===== src/rtl/array_rw_pkg.sv =====
// Shared defaults and sizing helpers for the RW0 array client and its response FIFO.
package array_rw_pkg;

  localparam int unsigned DEF_ADDR_W     = 12;
  localparam int unsigned DEF_DATA_W     = 137;
  localparam int unsigned DEF_RESP_DEPTH = 2;
  localparam int unsigned CNT_W          = $clog2(DEF_RESP_DEPTH + 1);

  // Width of an occupancy counter able to hold 0..depth inclusive.
  function automatic int unsigned cnt_width(input int unsigned depth);
    return $clog2(depth + 1);
  endfunction

endpackage


===== src/rtl/array_resp_fifo.sv =====
// Small circular response FIFO; head entry is read straight out of the storage flops.
module array_resp_fifo
  import array_rw_pkg::*;
#(
  parameter int unsigned DATA_W     = DEF_DATA_W,
  parameter int unsigned RESP_DEPTH = DEF_RESP_DEPTH,
  localparam int unsigned CW        = cnt_width(RESP_DEPTH)
) (
  input  logic              clock,
  input  logic              reset_n,
  input  logic              push,
  input  logic [DATA_W-1:0] push_data,
  input  logic              pop,
  output logic              valid,
  output logic [DATA_W-1:0] data,
  output logic [CW-1:0]     count
);

  localparam int unsigned PTR_W = (RESP_DEPTH > 1) ? $clog2(RESP_DEPTH) : 1;

  logic [DATA_W-1:0] mem [RESP_DEPTH];
  logic [PTR_W-1:0]  wr_ptr;
  logic [PTR_W-1:0]  rd_ptr;
  logic              do_pop;

  function automatic logic [PTR_W-1:0] ptr_inc(input logic [PTR_W-1:0] p);
    return (p == PTR_W'(RESP_DEPTH - 1)) ? '0 : p + PTR_W'(1);
  endfunction

  // A pop against an empty FIFO is dropped.
  assign do_pop = pop && (count != '0);

  always_ff @(posedge clock or negedge reset_n) begin
    if (!reset_n) begin
      wr_ptr <= '0;
      rd_ptr <= '0;
      count  <= '0;
    end else begin
      if (push)   wr_ptr <= ptr_inc(wr_ptr);
      if (do_pop) rd_ptr <= ptr_inc(rd_ptr);
      if (push && !do_pop)      count <= count + CW'(1);
      else if (!push && do_pop) count <= count - CW'(1);
    end
  end

  // Payload storage carries no reset; validity comes from count.
  always_ff @(posedge clock) begin
    if (push) mem[wr_ptr] <= push_data;
  end

  assign valid = (count != '0);
  assign data  = mem[rd_ptr];

  a_no_overflow: assert property (@(posedge clock) disable iff (!reset_n)
    (push && count == CW'(RESP_DEPTH)) |-> do_pop);

endmodule


===== src/rtl/array_rw_client.sv =====
// Request/response adapter for the single-port RW0 port of a 4096x137 SRAM macro
// with 1-cycle registered read; read credits bound outstanding reads to FIFO depth.
module array_rw_client
  import array_rw_pkg::*;
#(
  parameter int unsigned ADDR_W     = DEF_ADDR_W,
  parameter int unsigned DATA_W     = DEF_DATA_W,
  parameter int unsigned RESP_DEPTH = DEF_RESP_DEPTH
) (
  input  logic              clock,
  input  logic              reset_n,
  input  logic              req_valid,
  output logic              req_ready,
  input  logic              req_write,
  input  logic [ADDR_W-1:0] req_addr,
  input  logic [DATA_W-1:0] req_wdata,
  output logic              resp_valid,
  input  logic              resp_ready,
  output logic [DATA_W-1:0] resp_data,
  output logic [ADDR_W-1:0] RW0_addr,
  output logic              RW0_en,
  output logic              RW0_wmode,
  output logic [DATA_W-1:0] RW0_wdata,
  input  logic [DATA_W-1:0] RW0_rdata,
  output logic              rd_inflight
);

  localparam int unsigned CW  = cnt_width(RESP_DEPTH);
  localparam int unsigned CW1 = CW + 1;

  logic [CW-1:0]  count;
  logic [CW1-1:0] committed;
  logic           pop;
  logic           rd_credit;
  logic           rd_fire;

  // Slots already spoken for once this cycle's pop retires; pop implies count >= 1.
  assign pop       = resp_valid && resp_ready;
  assign committed = CW1'(count) + CW1'(rd_inflight) - CW1'(pop);
  assign rd_credit = committed < CW1'(RESP_DEPTH);

  assign req_ready = reset_n && (req_write || rd_credit);
  assign rd_fire   = RW0_en && !req_write;

  assign RW0_en    = req_valid && req_ready;
  assign RW0_wmode = req_write;
  assign RW0_addr  = req_addr;
  assign RW0_wdata = req_wdata;

  // Marks the cycle in which the macro presents data for last cycle's read.
  always_ff @(posedge clock or negedge reset_n) begin
    if (!reset_n) rd_inflight <= 1'b0;
    else          rd_inflight <= rd_fire;
  end

  array_resp_fifo #(
    .DATA_W     (DATA_W),
    .RESP_DEPTH (RESP_DEPTH)
  ) u_resp_fifo (
    .clock     (clock),
    .reset_n   (reset_n),
    .push      (rd_inflight),
    .push_data (RW0_rdata),
    .pop       (resp_ready),
    .valid     (resp_valid),
    .data      (resp_data),
    .count     (count)
  );

  a_inflight_origin: assert property (@(posedge clock) disable iff (!reset_n)
    rd_inflight |-> $past(rd_fire));

  a_resp_stable: assert property (@(posedge clock) disable iff (!reset_n)
    (resp_valid && !resp_ready) |=> $stable(resp_data));

endmodule


===== config.mk =====
export PLATFORM = ihp-sg13g2
export DESIGN_NAME = array_rw_client
export DESIGN_NICKNAME = d
export VERILOG_FILES = /design/src/rtl/array_rw_pkg.sv /design/src/rtl/array_resp_fifo.sv /design/src/rtl/array_rw_client.sv
export SDC_FILE = /design/constraint.sdc
export NUM_CORES = 1
export LEC_CHECK = 0
export BUFFER_PORTS_ARGS = -buffer_cell sg13g2_buf_1
export CAP_MARGIN = 30
export CORE_MARGIN = 22
export CORE_UTILIZATION = 40
export CTS_CLUSTER_DIAMETER = 100
export CTS_CLUSTER_SIZE = 5
export DETAILED_ROUTE_END_ITERATION = 10
export PLACE_DENSITY = 0.75
export SETUP_SLACK_MARGIN = 0.15
export SYNTH_ARGS = -nofsm -noshare
export SYNTH_HDL_FRONTEND = slang
export SYNTH_HIERARCHICAL = 1
export SYNTH_SLANG_ARGS = --single-unit

===== constraint.sdc =====
create_clock -name clock -period 3.2 [get_ports clock]
set_clock_uncertainty 0.15 [all_clocks]
set_input_delay 0.48 -clock clock [delete_from_list [all_inputs] [get_ports clock]]
set_output_delay 0.48 -clock clock [all_outputs]
set_load 0.1 [all_outputs]

; Yosys cells after proc, flatten, opt, wreduce, memory -nomap -nowiden
; Memory sizes are Yosys's and may differ from the RTL's.
; Cells that the tools add are included.
[word_totals]
regBits = 5
in_bits = 291
mem_count = 1
ram_bits = 274
output_inout_bits = 291
elab_cells = 30
[op_classes]
addsub = 6
reduce_logical = 12
muxes = 6
order_cmp = 1
[mem_list]
columns = name, depth, width, rd, rd_ports_with_merged_regs, write_ports, line
row1 = u_resp_fifo.mem, 2, 137, 1, 0, 1, array_resp_fifo.sv:21  ; logic [DATA_W-1:0] mem [RESP_DEPTH];
[op_table]
columns = cell, count
row1 = 1-bit logical AND, 6
row2 = 1-bit 2-to-1 mux, 4
row3 = 2-bit 2-to-1 mux, 2
row4 = 2-bit nonzero test, 2
row5 = 2-bit by 1-bit adder with 3-bit output, 1
row6 = 1-bit logical NOT, 3
row7 = "3-bit by 2-bit less-than comparator with 1-bit output, second input constant", 1
row8 = 3-bit by 1-bit subtractor with 3-bit output, 1
row9 = "1-bit adder, second input constant", 2
row10 = "2-bit by 1-bit adder with 2-bit output, second input constant", 1
row11 = "2-bit by 1-bit subtractor with 2-bit output, second input constant", 1
row12 = 1-bit logical OR, 1

; Longest topological paths before layout
; Gate-level depths: netlist of run 1.
[logic_depth]
word_depth = 8
mapped_depth = 6
ltp_nobuf = 5

; Hierarchy
; The synthesis of run 1 kept the hierarchy.
[by_module_without_submodules]
columns = module, area_per_inst_um2, cells_per_inst, seq_area_each_um2, instances
row1 = array_resp_fifo, 22505.8, 753, 13618.9, 1
row2 = array_rw_client, 1264.6, 164, 49.0, 1

; Least setup slack after synthesis of run 1
; No wires, ideal clock.
[synth_path]
path_kind = register to output
start = register u_resp_fifo.count[0]
end = output RW0_en
path_buffers = 0
t_required_ns = 2.570
t_arrival_ns = 1.646
setup_slack_ns = 0.924
path_stages_with_launch = 6
cell_sequence = dfrbpq_1 or2_1 nand3b_1 mux2_1 a21oi_2 nor2_1
[synth_between]
elab_chain_cells = 7
elab_cells_between_ends = 8
cone_classes = add/sub (2) / order compare (1) / reduce/logical (5)
[synth_lines]
columns = element, line
row1 = start: declaration, array_resp_fifo.sv:16  ; output logic [CW-1:0] count
row2 = start signal: assignment, array_resp_fifo.sv:41  ; if (push && !do_pop) count <= count + CW'(1);
row3 = start signal: assignment, array_resp_fifo.sv:42  ; else if (!push && do_pop) count <= count - CW'(1);
row4 = 2-bit nonzero test, array_resp_fifo.sv:51  ; assign valid = (count != '0);
row5 = named net resp_valid, array_rw_client.sv:17  ; output logic resp_valid,
row6 = 1-bit logical AND, array_rw_client.sv:38  ; assign pop = resp_valid && resp_ready;
row7 = 3-bit by 1-bit subtractor with 3-bit output, array_rw_client.sv:39  ; assign committed = CW1'(count) + CW1'(rd_inflight) - CW1'(pop);
row8 = 3-bit by 2-bit less-than comparator with 1-bit output, array_rw_client.sv:40  ; assign rd_credit = committed < CW1'(RESP_DEPTH);
row9 = 1-bit logical OR, array_rw_client.sv:42  ; assign req_ready = reset_n && (req_write || rd_credit);
row10 = 1-bit logical AND, array_rw_client.sv:42
row11 = 1-bit logical AND, array_rw_client.sv:45  ; assign RW0_en = req_valid && req_ready;
row12 = end: declaration, array_rw_client.sv:21  ; output logic RW0_en,
; The timed path passes the listed nets, and every way through them passes these cells.

; Worst setup path in the final report of run 1
[layout_path]
start = register u_resp_fifo.rd_ptr
end = output resp_data[97]
[layout_between]
elab_chain_cells = 1
[layout_lines]
columns = element, line
row1 = start: declaration, array_resp_fifo.sv:23  ; logic [PTR_W-1:0] rd_ptr;
row2 = start signal: assignment, array_resp_fifo.sv:40  ; if (do_pop) rd_ptr <= ptr_inc(rd_ptr);
row3 = memory 2 x 137 bit, --
row4 = end: declaration, array_rw_client.sv:19  ; output logic [DATA_W-1:0] resp_data,
; Every way passes these cells.

==> results of run 1 <==
sequential cells by signal, indices dropped and copies added, names as in the netlist:
| name | cells |
|---|---|
| rd_inflight | 1 |
| u_resp_fifo/count | 2 |
| u_resp_fifo/mem | 274 |
| u_resp_fifo/rd_ptr | 1 |
| u_resp_fifo/wr_ptr | 1 |
metrics by stage:
step | area, um^2 | hold WS, ns
2_1_floorplan | 25800 | 0.135
3_3_place_gp | 26000 | 0.148
3_5_place_dp | 26000 | 0.151
4_1_cts | 28800 | 0.132
5_1_grt | 28800 | 0.141
6_report | 28800 | 0.158
placed cells by master, fill, tap and decap left out, types with 2 or more instances in the layout:
cell type,instances
mux2_1,413
buf_1,349
dfrbpq_1,279
tiehi,274
buf_16,56
buf_8,10
nand2_1,5
buf_2,5
inv_1,3
or2_1,2
nor3_1,2
xnor2_1,2
a21oi_1,2
final timing paths:
check                      slack (ns)                      startpoint  depth (start not counted)                               end
max reg2reg                      1.43           rd_inflight$_DFF_PN0_                          5  u_resp_fifo/mem[0][81]$_DFFE_PP_
max in group asynchronous        2.55                         reset_n                          1  u_resp_fifo/count[0]$_DFFE_PN0P_
min                              0.16  u_resp_fifo/wr_ptr$_DFFE_PN0P_                          1    u_resp_fifo/wr_ptr$_DFFE_PN0P_
max                              0.81  u_resp_fifo/rd_ptr$_DFFE_PN0P_                          4                     resp_data[97]
min in group asynchronous        0.32                         reset_n                          1             rd_inflight$_DFF_PN0_
min reg2reg                      0.16  u_resp_fifo/wr_ptr$_DFFE_PN0P_                          1    u_resp_fifo/wr_ptr$_DFFE_PN0P_
layout make-up:
class,instances,area share
Multi-Input combinational cell,437,0.269
Tie cell,274,0.0691
Clock buffer,65,0.0957
Clock inverter,1,0.000189
Timing Repair Buffer,355,0.0905
Inverter,2,0.000378
Sequential cell,279,0.475
cells by family after synthesis:
family | count (synthesis)
AND/OR/NAND/NOR | 17
AO/OA/AOI/OAI | 4
multiplexers | 413
buffers and inverters | 200
flip-flops | 279
XOR/XNOR | 3
other | 1
layer usage:
layer / vias to the layer above / wire (um)
Metal4: 22 / 885
Metal5: - / 781
Metal3: 115 / 23300
Metal1: 4003 / -
Metal2: 3562 / 22100
==> results.ini, run 1 <==
[status]
run_status=finished clean

[worst_setup_path]
critPathLaunchType=register
path_cells=buf_1 -> buf_1 -> mux2_1 -> buf_1
crit_buf_inv=3
cp.required_ns=2.57
max_stage_delay_ns=0.35
slowest_stage=buf_1
crit_type=register to primary output
worst_path_dominant_cell_family=buffers and inverters
critPathCaptureType=primary output
cp_data_arrival_time_ns=1.76
worstPathMaxFanout=8
cp_common_cell=buf_1

[final_layout]
multi_input_area_um2=7740
nets=1705
fin_util=0.489
stdcell_count=1413
drive_gt1_frac=0.0524
syn2layout_area_growth_pct=21.0
register_area_um2=13700
fill_cells=3185
diodes=0

[yosys]
synthMuxAreaShare=0.315
netlist_top_cells_area=dfrbpq_1 57%, mux2_1 32%, buf_1 4.6%
synth_cell_types=25
synth_area_um2=23800
synth-simple-area-share=0.00664
synth-seq-cells=279
synth-compound-area-share=0.00183
synth_comb_area_leader=multiplexers
synth.largest_area_cell=dfrbpq_1
syn_area_per_cell_um2=25.9
synthCells=917
ys_warn_count=4
yosysMostFrequentCell=mux2_1
netlist_top_cells_count=413 x mux2_1, 279 x dfrbpq_1, 150 x buf_1, 20 x buf_8, 13 x buf_16
synth_ff_type=dfrbpq_1
synth_top_area_share=0.575
synth_xor_xnor_area_share=0.00183
yosysSeqAreaShare=0.575

[grt]
antenna_found_initial=0
globalRoutemetal2Util=0.159
use_metal4=0.00248
track_usage=0.0732
grt_max_degree=9
gr-total-overflow=0
grt_pass1_wl_um=67800
grt_pass1_vias=9063
top_usage_layer=Metal2
use_metal3=0.130

[cts]
cts.sinks=279
post_cts_resized=0
cts_root_buf=buf_8
clockBufferDepth=3
postCtsSetupBuffers=0
numCtsBuffers=65
hold_buffers=0
clk_pin_slew_worst_paths_ns=0.02
ctsHtreeMaxLevel=3
cts_tree=done
clk_latency_ns=0.33

[placement]
post-place-cells=1347
port_buffers=283
dpl.hpwl_um=37400
place_congestion=0.559
dp_slack_ns=1.05

[route]
vias=7702
avgRoutedWirePerCell_um=33.3
drc_errors=0
ant_nets=0
totalWireLength_um=47000
routed_via_density=5.45
first_pass_iters=4
drt-initial-drc-count=247

[sta]
grt_setup_unrepaired=no
setup_viol_count_final=0
tns_ns=0
clock.fmax_mhz=419
slew_viol_final=0
drv_fanout=0
fin_crit_sh=0.746
worst_slack_ns=0.813
tightest_slew_ns=0.505
hold_viol_final=0
min_period_ns=2.39
relSlewSlack=0.798

[floorplan]
die_w_um=288
dieArea_um2=82800
die_h_um=288
row_count=64
n_tap_cell=0
initial_core_util=0.404
ioPinCount=582
fp.coreArea_um2=58900

[job]
cap_violations=0

[hold_path]
hold_class=register to register

Power of run 1 is left out: the tool's default activity adds up to more than one toggle a clock period on the data nets, which glitch-free logic cannot reach.
==> inputs of run 2 (changes only) <==
--- a/config.mk
+++ b/config.mk
@@ -12,7 +12,7 @@
 export CTS_CLUSTER_DIAMETER = 100
 export CTS_CLUSTER_SIZE = 5
 export DETAILED_ROUTE_END_ITERATION = 10
-export PLACE_DENSITY = 0.75
+export PLACE_DENSITY = 0.78
 export SETUP_SLACK_MARGIN = 0.15
 export SYNTH_ARGS = -nofsm -noshare
 export SYNTH_HDL_FRONTEND = slang
==> constraint.sdc (replaced) <==
create_clock -name clock -period 1.94 [get_ports clock]
set_clock_uncertainty 0.15 [all_clocks]
set_input_delay 0.291 -clock clock [delete_from_list [all_inputs] [get_ports clock]]
set_output_delay 0.291 -clock clock [all_outputs]
set_load 0.1 [all_outputs]
==> results.ini, run 2 (synthesized netlist as in run 1, its figures left out) <==
[status]
run_status=finished clean

[floorplan]
die_h_um=288
n_tap_cell=0
die_w_um=288
fp.coreArea_um2=58900
initial_core_util=0.404
ioPinCount=582
dieArea_um2=82800
row_count=64

[sta]
tns_ns=0
holdWs_ns=0.0307
drv_fanout=0
relSlewSlack=0.809
tightest_slew_ns=0.480
clock.fmax_mhz=594
grt_setup_unrepaired=no
fin_crit_sh=0.867
setup_viol_count_final=0
min_period_ns=1.68
hold_viol_final=0
slew_viol_final=0

[grt]
track_usage=0.0764
grt_max_degree=9
grt_pass1_wl_um=71500
antenna_found_initial=0
grt_pass1_vias=9368
gr-total-overflow=0

[final_layout]
final_cell_mix=413 x mux2_1, 276 x dfrbpq_1, 274 x tiehi, 199 x buf_1, 100 x dlygate4sd3_1
reg_top3=u_resp_fifo/mem: 274 flops, u_resp_fifo/count: 2 flops
largest_register_ffs=274
nets=1813
syn2layout_area_growth_pct=35.7
largest-register=u_resp_fifo/mem
drive_gt1_frac=0.156
design_area_um2=32300
layout_commonest_cell=mux2_1
fill_cells=2876
diodes=0

[cts]
clk_pin_slew_worst_paths_ns=0.02
cts.sinks=279
cts_root_buf=buf_8
clockBufferDepth=3
ctsHtreeMaxLevel=3
clk_latency_ns=0.32
numCtsBuffers=65
cts_tree=done

[route]
wl_metal3_um=23600
drc_errors=0
first_pass_iters=4
metal2_length_um=25300
routed-wl-metal4_um=382
vias=8024
ant_nets=0
routed_via_density=5.28
totalWireLength_um=49800
drt-initial-drc-count=304
avgRoutedWirePerCell_um=32.7

[placement]
port_buffers=283
place_congestion=0.560
dpl_cell_area_um2=27700
dpl.hpwl_um=38000

[job]
cap_violations=0

[worst_setup_path]
crit_buf_inv=3
path_cells=buf_2 -> buf_2 -> mux2_1 -> buf_4
worstPathMaxFanout=8
slowest_stage=dfrbpq_2
critPathCaptureType=primary output
r2r_slack_ns=0.41
cp.required_ns=1.50
max_stage_delay_ns=0.23
critPathLaunchType=register
worst_path_dominant_cell_family=buffers and inverters
crit_type=register to primary output
cp_data_arrival_time_ns=1.24
cp_common_cell=buf_2

[hold_path]
hold_class=input port to register

==> run 2: cell types whose count changed in the layout (fill, tap and decap cells not counted), sizes merged <==
cell	before	now
dlygate4sd3	0	100
buf	420	428
==> run 2: through the flow <==
stage                     instances  utilization  worst slack, ns
after floorplan                1190            -            0.284
after global placement         1355        0.471            0.318
after detailed placement       1355        0.471            0.316
after CTS                      1500        0.541            0.152
after global routing           1521        0.548            0.151
final                          1521        0.548            0.257
==> run 2: area by class of cell <==
type                            instances  area (um^2)  area share
Clock buffer                           65         2750      0.0853
Clock inverter                          1         5.44    0.000169
Inverter                                2         10.9    0.000338
Multi-Input combinational cell        437         7750       0.240
Sequential cell                       279        13700       0.424
Tie cell                              274         1990      0.0617
Timing Repair Buffer                  463         6070       0.188
==> run 2: final timing paths <==
check	start	end	cells after the start
max	u_resp_fifo/rd_ptr$_DFFE_PN0P_	resp_data[54]	4
min	RW0_rdata[114]	u_resp_fifo/mem[0][114]$_DFFE_PP_	2
max reg2reg	rd_inflight$_DFF_PN0_	u_resp_fifo/mem[0][40]$_DFFE_PP_	5
min reg2reg	u_resp_fifo/wr_ptr$_DFFE_PN0P_	u_resp_fifo/wr_ptr$_DFFE_PN0P_	1
max in group asynchronous	reset_n	u_resp_fifo/rd_ptr$_DFFE_PN0P_	1
min in group asynchronous	reset_n	rd_inflight$_DFF_PN0_	1
==> run 2: routing by layer <==
metal	GRT usage	part of all wire
Metal5	0.00244	0.0083
Metal4	0.00248	0.0077
Metal3	0.133	0.47
Metal2	0.172	0.51
==> run 2: what timing repair did <==
item,4_1_cts,5_1_grt
hold buffers,79,21
endpoints found under the hold margin,129,28
resized for setup,11,16
setup buffers,0,0
setup endpoints to repair,84,26
Power of run 2 is left out for the same reason.
